--- src/rtl/ptw_mem_responder.sv ---
// ptw_mem_responder: memory-side responder for the page-table walker's PTE port.
// Serves PTE reads and accessed/dirty marks against a 128-bit line memory port.
// A mark is a read-modify-write of one 64-bit PTE inside its 16B line.
// Only one operation is in flight. One further request can wait in a single
// pending slot.
module ptw_mem_responder #(
    parameter int PA_WIDTH    = 32,
    parameter bit SKIP_NOP_WR = 1'b1
) (
    input  logic                clk,
    input  logic                reset,
    input  logic                mem_req_valid,
    input  logic [PA_WIDTH-1:0] mem_req_addr,
    input  logic                mem_req_store,
    input  logic [63:0]         mem_req_data,
    output logic                mem_rsp_valid,
    output logic [63:0]         mem_rsp_data,
    output logic [127:0]        mem_rsp_cacheline,
    input  logic                mem_mark_valid,
    input  logic                mem_mark_accessed,
    input  logic                mem_mark_dirty,
    input  logic [63:0]         mem_mark_addr,
    output logic                mem_mark_rsp_valid,
    output logic                l2_req_valid,
    input  logic                l2_req_ready,
    output logic [PA_WIDTH-1:0] l2_req_addr,
    output logic                l2_req_store,
    output logic [127:0]        l2_req_data,
    input  logic                l2_rsp_valid,
    input  logic [127:0]        l2_rsp_data,
    output logic                proto_err
);

    typedef enum logic [2:0] {
        IDLE,
        RD_REQ,
        RD_WAIT,
        MK_RD_REQ,
        MK_RD_WAIT,
        MK_WR_REQ,
        MK_WR_WAIT
    } state_t;

    // One queued or starting request: a PTE read or a mark carrying its A/D bits.
    typedef struct packed {
        logic                is_mark;
        logic [PA_WIDTH-1:0] addr;
        logic                a;
        logic                d;
    } op_t;

    state_t state;

    // Pending slot.
    op_t  pend;
    logic pend_valid;

    // The op in flight only needs its word select and its A/D bits.
    // The line address is already held in l2_req_addr.
    logic cur_word;
    logic cur_a;
    logic cur_d;

    op_t  req_in;
    op_t  mark_in;
    op_t  start_op;
    logic is_idle;
    logic start_pend;
    logic start_req;
    logic start_mark;
    logic start_any;
    logic req_cand;
    logic mark_cand;
    logic slot_avail;
    logic slot_take_req;
    logic slot_take_mark;
    logic drop;
    logic stray_rsp;
    logic [63:0]  rd_word;
    logic [63:0]  new_word;
    logic [127:0] new_line;
    logic         nop_mark;

    // Decide what starts this cycle, what goes to the pending slot, and build the marked line.
    always_comb begin
        // NOTE: every signal gets a value before any branch, so no latch can be inferred.
        req_in   = '{is_mark: 1'b0, addr: mem_req_addr, a: 1'b0, d: 1'b0};
        mark_in  = '{is_mark: 1'b1, addr: mem_mark_addr[PA_WIDTH-1:0],
                     a: mem_mark_accessed, d: mem_mark_dirty};

        is_idle    = (state == IDLE);
        // A queued request takes priority over anything that arrives in the same cycle.
        start_pend = is_idle && pend_valid;
        start_req  = is_idle && !pend_valid && mem_req_valid;
        start_mark = is_idle && !pend_valid && !mem_req_valid && mem_mark_valid;
        start_any  = start_pend || start_req || start_mark;
        start_op   = start_pend ? pend : (start_req ? req_in : mark_in);

        // Arrivals that are not started now compete for the single slot. A read wins over a mark.
        req_cand       = mem_req_valid && !start_req;
        mark_cand      = mem_mark_valid && !start_mark;
        slot_avail     = !pend_valid || start_pend;
        slot_take_req  = req_cand && slot_avail;
        slot_take_mark = mark_cand && slot_avail && !req_cand;
        drop           = (req_cand && !slot_avail) || (mark_cand && !slot_take_mark);

        stray_rsp = l2_rsp_valid &&
                    !(state inside {RD_WAIT, MK_RD_WAIT, MK_WR_WAIT});

        rd_word  = cur_word ? l2_rsp_data[127:64] : l2_rsp_data[63:0];
        new_word = rd_word | {56'b0, cur_d, cur_a, 6'b0};
        new_line = cur_word ? {new_word, l2_rsp_data[63:0]}
                            : {l2_rsp_data[127:64], new_word};
        nop_mark = SKIP_NOP_WR && (new_word == rd_word);
    end

    // Ignored request data, address bits above the port width, and the PTE offset within a word.
    logic unused_ok;
    assign unused_ok = ^{mem_req_data, mem_mark_addr[63:PA_WIDTH], start_op.addr[2:0]};

    // Operation FSM with registered outputs, the pending slot and the sticky error flag.
    always_ff @(posedge clk) begin
        // NOTE: sequential state uses non-blocking assignments only, so every read sees pre-edge values.
        if (reset) begin
            // NOTE: data registers are reset as well, because every output must read 0 after reset.
            state              <= IDLE;
            pend               <= '0;
            pend_valid         <= 1'b0;
            cur_word           <= 1'b0;
            cur_a              <= 1'b0;
            cur_d              <= 1'b0;
            mem_rsp_valid      <= 1'b0;
            mem_rsp_data       <= '0;
            mem_rsp_cacheline  <= '0;
            mem_mark_rsp_valid <= 1'b0;
            l2_req_valid       <= 1'b0;
            l2_req_addr        <= '0;
            l2_req_store       <= 1'b0;
            l2_req_data        <= '0;
            proto_err          <= 1'b0;
        end else begin
            // Completion indications are single-cycle pulses.
            mem_rsp_valid      <= 1'b0;
            mem_mark_rsp_valid <= 1'b0;

            if (drop || (mem_req_valid && mem_req_store) || stray_rsp) begin
                proto_err <= 1'b1;
            end

            if (slot_take_req) begin
                pend       <= req_in;
                pend_valid <= 1'b1;
            end else if (slot_take_mark) begin
                pend       <= mark_in;
                pend_valid <= 1'b1;
            end else if (start_pend) begin
                pend_valid <= 1'b0;
            end

            case (state)
                IDLE: begin
                    if (start_any) begin
                        cur_word     <= start_op.addr[3];
                        cur_a        <= start_op.a;
                        cur_d        <= start_op.d;
                        l2_req_valid <= 1'b1;
                        l2_req_store <= 1'b0;
                        l2_req_addr  <= {start_op.addr[PA_WIDTH-1:4], 4'b0};
                        state        <= start_op.is_mark ? MK_RD_REQ : RD_REQ;
                    end
                end
                RD_REQ: begin
                    if (l2_req_ready) begin
                        l2_req_valid <= 1'b0;
                        state        <= RD_WAIT;
                    end
                end
                RD_WAIT: begin
                    if (l2_rsp_valid) begin
                        mem_rsp_valid     <= 1'b1;
                        mem_rsp_cacheline <= l2_rsp_data;
                        mem_rsp_data      <= rd_word;
                        state             <= IDLE;
                    end
                end
                MK_RD_REQ: begin
                    if (l2_req_ready) begin
                        l2_req_valid <= 1'b0;
                        state        <= MK_RD_WAIT;
                    end
                end
                MK_RD_WAIT: begin
                    if (l2_rsp_valid) begin
                        if (nop_mark) begin
                            mem_mark_rsp_valid <= 1'b1;
                            state              <= IDLE;
                        end else begin
                            l2_req_valid <= 1'b1;
                            l2_req_store <= 1'b1;
                            l2_req_data  <= new_line;
                            state        <= MK_WR_REQ;
                        end
                    end
                end
                MK_WR_REQ: begin
                    if (l2_req_ready) begin
                        l2_req_valid <= 1'b0;
                        l2_req_store <= 1'b0;
                        state        <= MK_WR_WAIT;
                    end
                end
                MK_WR_WAIT: begin
                    if (l2_rsp_valid) begin
                        mem_mark_rsp_valid <= 1'b1;
                        state              <= IDLE;
                    end
                end
                default: state <= IDLE;
            endcase
        end
    end

endmodule

--- config.mk ---
export PLATFORM = ihp-sg13g2
export DESIGN_NAME = ptw_mem_responder
export DESIGN_NICKNAME = d
export VERILOG_FILES = /design/src/rtl/ptw_mem_responder.sv
export SDC_FILE = /design/constraint.sdc
export NUM_CORES = 1
export LEC_CHECK = 0
export ABC_AREA = 1
export BUFFER_PORTS_ARGS = -buffer_cell sg13g2_buf_2
export CAP_MARGIN = 10
export CORE_UTILIZATION = 52
export DETAILED_ROUTE_END_ITERATION = 7
export PLACE_DENSITY = 0.82
export SLEW_MARGIN = 20
export SYNTH_ARGS = -nofsm -noshare
export SYNTH_HDL_FRONTEND = slang
export SYNTH_SLANG_ARGS = --single-unit
--- constraint.sdc ---
create_clock -name clk -period 1.6 [get_ports clk]
set_clock_uncertainty 0.1 [all_clocks]
set_input_delay 0.08 -clock clk [delete_from_list [all_inputs] [get_ports clk]]
set_output_delay 0.08 -clock clk [all_outputs]
set_load 0.005 [all_outputs]
==> impl_metrics.env <==
export IMPL_start_kind="flip-flop"
export IMPL_dp_hpwl_um=71300
export IMPL_routed_wl_um=106000
export IMPL_fin_nets=3775
export IMPL_cts_buffers=58
export IMPL_vias=20700
export IMPL_drive_gt1_share_pct=20.9
export IMPL_cp_data_arrival_time_ns=1.68
export IMPL_max_slew_margin_pct=91.5
export IMPL_clock_latency_ns=0.34
export IMPL_post_route_min_period_ns=1.59
export IMPL_busiest_layer="Metal2"
export IMPL_power_leakage_nw=1360
export IMPL_final_cell_mix="606 x buf_2, 481 x o21ai_1, 398 x inv_1"
export IMPL_clockBufferDepth=3
export IMPL_grt_max_degree=9
export IMPL_powerDensity_mw_per_mm2=667
export IMPL_die_w_um=288
export IMPL_clkTransAtPathRegs_ns=0.03
export IMPL_fmaxAchievable_mhz=631
export IMPL_coreArea_mm2=0.0631
export IMPL_die_y_um=288
export IMPL_diodes=0
export IMPL_hold_violations=0
export IMPL_place_congestion=0.616
export IMPL_place_area_mm2=0.0422
export IMPL_reg2reg_setup_slack_ns=0.01
export IMPL_startpoint="state[0]"
export IMPL_start_util_pct=52.9
export IMPL_hp_class="reg -> reg"
export IMPL_wl_per_cell_um=30.5
export IMPL_use_metal4_pct=1.90
export IMPL_synth_avg_cell_area_um2=15.5
export IMPL_metal2_usage_pct=41.0
export IMPL_fanout_violations=0
export IMPL_taps=0
export IMPL_globalRouteOverflowTotal=0
export IMPL_synth_compound_area_share_pct=23.8
export IMPL_synth_seq_cells=392
export IMPL_grt_pass1_vias=19600
export IMPL_ys_warn_count=1
export IMPL_synth_comb_area_leader="compound AO/OA/AOI/OAI gates"
export IMPL_syn_to_final_growth_pct=44.9
export IMPL_tightestPinTransition_ns=0.212
export IMPL_r2r_end="l2_req_data[45]"
export IMPL_use_metal3_pct=22.6
export IMPL_hold_path_depth=2
export IMPL_yosysSeqAreaShare_pct=57.6
export IMPL_crit_fanout=7
export IMPL_firstDrtPassIters=5
export IMPL_port_buffers=547
export IMPL_netlist_instances=2147
export IMPL_period_share_pct=99.1
export IMPL_fp_dieArea_mm2=0.0831
export IMPL_vdd_drop_max_mv=14.7
export IMPL_fp_row_count=66
export IMPL_antenna_found_initial=0
export IMPL_grt_pass1_wl_um=153000
export IMPL_power_total_mw=32.2
export IMPL_synth_cell_types=21
export IMPL_muxShareOfSynthArea_pct=0
export IMPL_drt_iter0_markers=2096
export IMPL_synth_xor_area_share_pct=0
export IMPL_cp_end_kind="flip-flop"
export IMPL_layout_commonest_cell="buf_2"
export IMPL_ant_nets=0
export IMPL_yosys_area_share_simple_pct=7.15
export IMPL_setup_viol=0
export IMPL_holdPathEnd="mem_rsp_data[34]"
export IMPL_drc=0
export IMPL_fin_area_mm2=0.0483
export IMPL_cts_tree="done"
export IMPL_cts_root_buffer="buf_8"
export IMPL_critPathRequiredTime_ns=1.70
export IMPL_drt_vias_per_instance=5.95
export IMPL_io_pins=654
export IMPL_r2r_start="state[0]"
export IMPL_hp_start="mem_rsp_data[34]"
export IMPL_ff2ff_path_depth=10
export IMPL_clock_sinks=392
export IMPL_synth_top_flop_cell="dfrbpq_1"
export IMPL_synth_area_mm2=0.0334
export IMPL_critical_path_class="reg -> reg"
export IMPL_slew_viol_final=0
export IMPL_gr_usage_all_layers_pct=15.8
export IMPL_outcome="finished, final reports clean"
export IMPL_cap_viol_max_count=0
export IMPL_h_tree_depth=3
-- routing by layer --
| layer | share of wire (%) | wire length (µm) |
|---|---|---|
| Metal2 | 50 | 53100 |
| Metal3 | 40 | 42600 |
| Metal4 | 9.5 | 10100 |
| Metal5 | 0.33 | 353 |
-- registers in the layout (all words and copies together), names as in the netlist --
register            count
mem_rsp_valid           1
mem_rsp_cacheline     128
mem_mark_rsp_valid      1
state                   3
cur_word                1
cur_a                   1
pend_valid              1
l2_req_data           128
cur_d                   1
l2_req_valid            1
l2_req_store            1
pend                   32
l2_req_addr            28
mem_rsp_data           64
proto_err               1
-- synthesized netlist by cell type (2+ instances only) --
| cell | instances | area, µm² |
|---|---|---|
| nand2_2 | 4 | 43.5 |
| buf_1 | 102 | 740 |
| nor2_2 | 4 | 43.5 |
| nor3_1 | 3 | 27.2 |
| buf_2 | 35 | 318 |
| dfrbpq_1 | 392 | 19200 |
| nand3_1 | 40 | 363 |
| inv_1 | 399 | 2170 |
| nand2_1 | 121 | 878 |
| nor2b_1 | 4 | 36.3 |
| a22oi_1 | 2 | 21.7 |
| nor2_1 | 130 | 943 |
| o21ai_1 | 481 | 4360 |
| buf_8 | 15 | 354 |
| nand4_1 | 3 | 32.7 |
| a21oi_1 | 391 | 3550 |
| buf_4 | 17 | 247 |
-- cell type report --
cell class / instances / area (µm²)
Fill cell: 2416 / 14800
Tie cell: 396 / 2870
Timing Repair Buffer: 1046 / 11000
Inverter: 399 / 2170
Multi-Input combinational cell: 1185 / 10400
Clock buffer: 65 / 2750
Sequential cell: 392 / 19200
-- cell families after synthesis --
logic type             count (synthesis)
buffers and inverters                568
other                                  2
AO/OA/AOI/OAI                        874
AND/OR/NAND/NOR                      311
flip-flops                           392
-- through the flow --
step                      setup TNS [ns]  hold slack (ns)  utilization [%]  std cells  setup WS [ns]
after floorplan                        0           0.0716                -       2541          0.334
after global placement                 0            0.166             66.9       3214         0.0692
after detailed placement               0            0.168             66.9       3217         0.0100
after CTS                              0            0.143             76.3       3477         0.0180
after global routing             -0.0838            0.176             76.6       3483        -0.0314
final                                  0            0.185             76.6       3483         0.0145
-- repair_timing --
item                                    4_1_cts  5_1_grt
endpoints found under the setup margin        2      146
pin swaps                                     1        9
hold buffers                                195        0
resized for setup                             2       44
setup buffers                                 0        6
hold endpoints to repair                    380        0
cloned                                        0        0
-- power breakdown --
group | switching (mW) | internal [mW]
registers | 0.741 | 15.7
clock network | 3.03 | 5.46
logic | 4.31 | 2.99
total | 8.08 | 24.1
-- critical path: stages, from the launching register on --
cell      delay, ns
dfrbpq_1       0.22
inv_1          0.10
nand2_1        0.14
nor2_2         0.12
nand3_1        0.10
buf_4          0.10
buf_8          0.09
buf_4          0.10
buf_2          0.10
o21ai_1        0.18
a21oi_2        0.10
-- how the worst max path moves through the flow --
| stage | cells after the start | slack [ns] | to |
|---|---|---|---|
| after CTS | 10 | 0.02 | l2_req_data[64] |
| after global placement | 8 | 0.07 | mem_rsp_data[37] |
| after global routing | 11 | -0.03 | l2_req_data[103] |
| after floorplan | 12 | 0.33 | l2_req_addr[11] |
| final | 10 | 0.01 | l2_req_data[45] |
| after detailed placement | 9 | 0.01 | l2_req_data[64] |
Power figures use the tool's default switching activity.
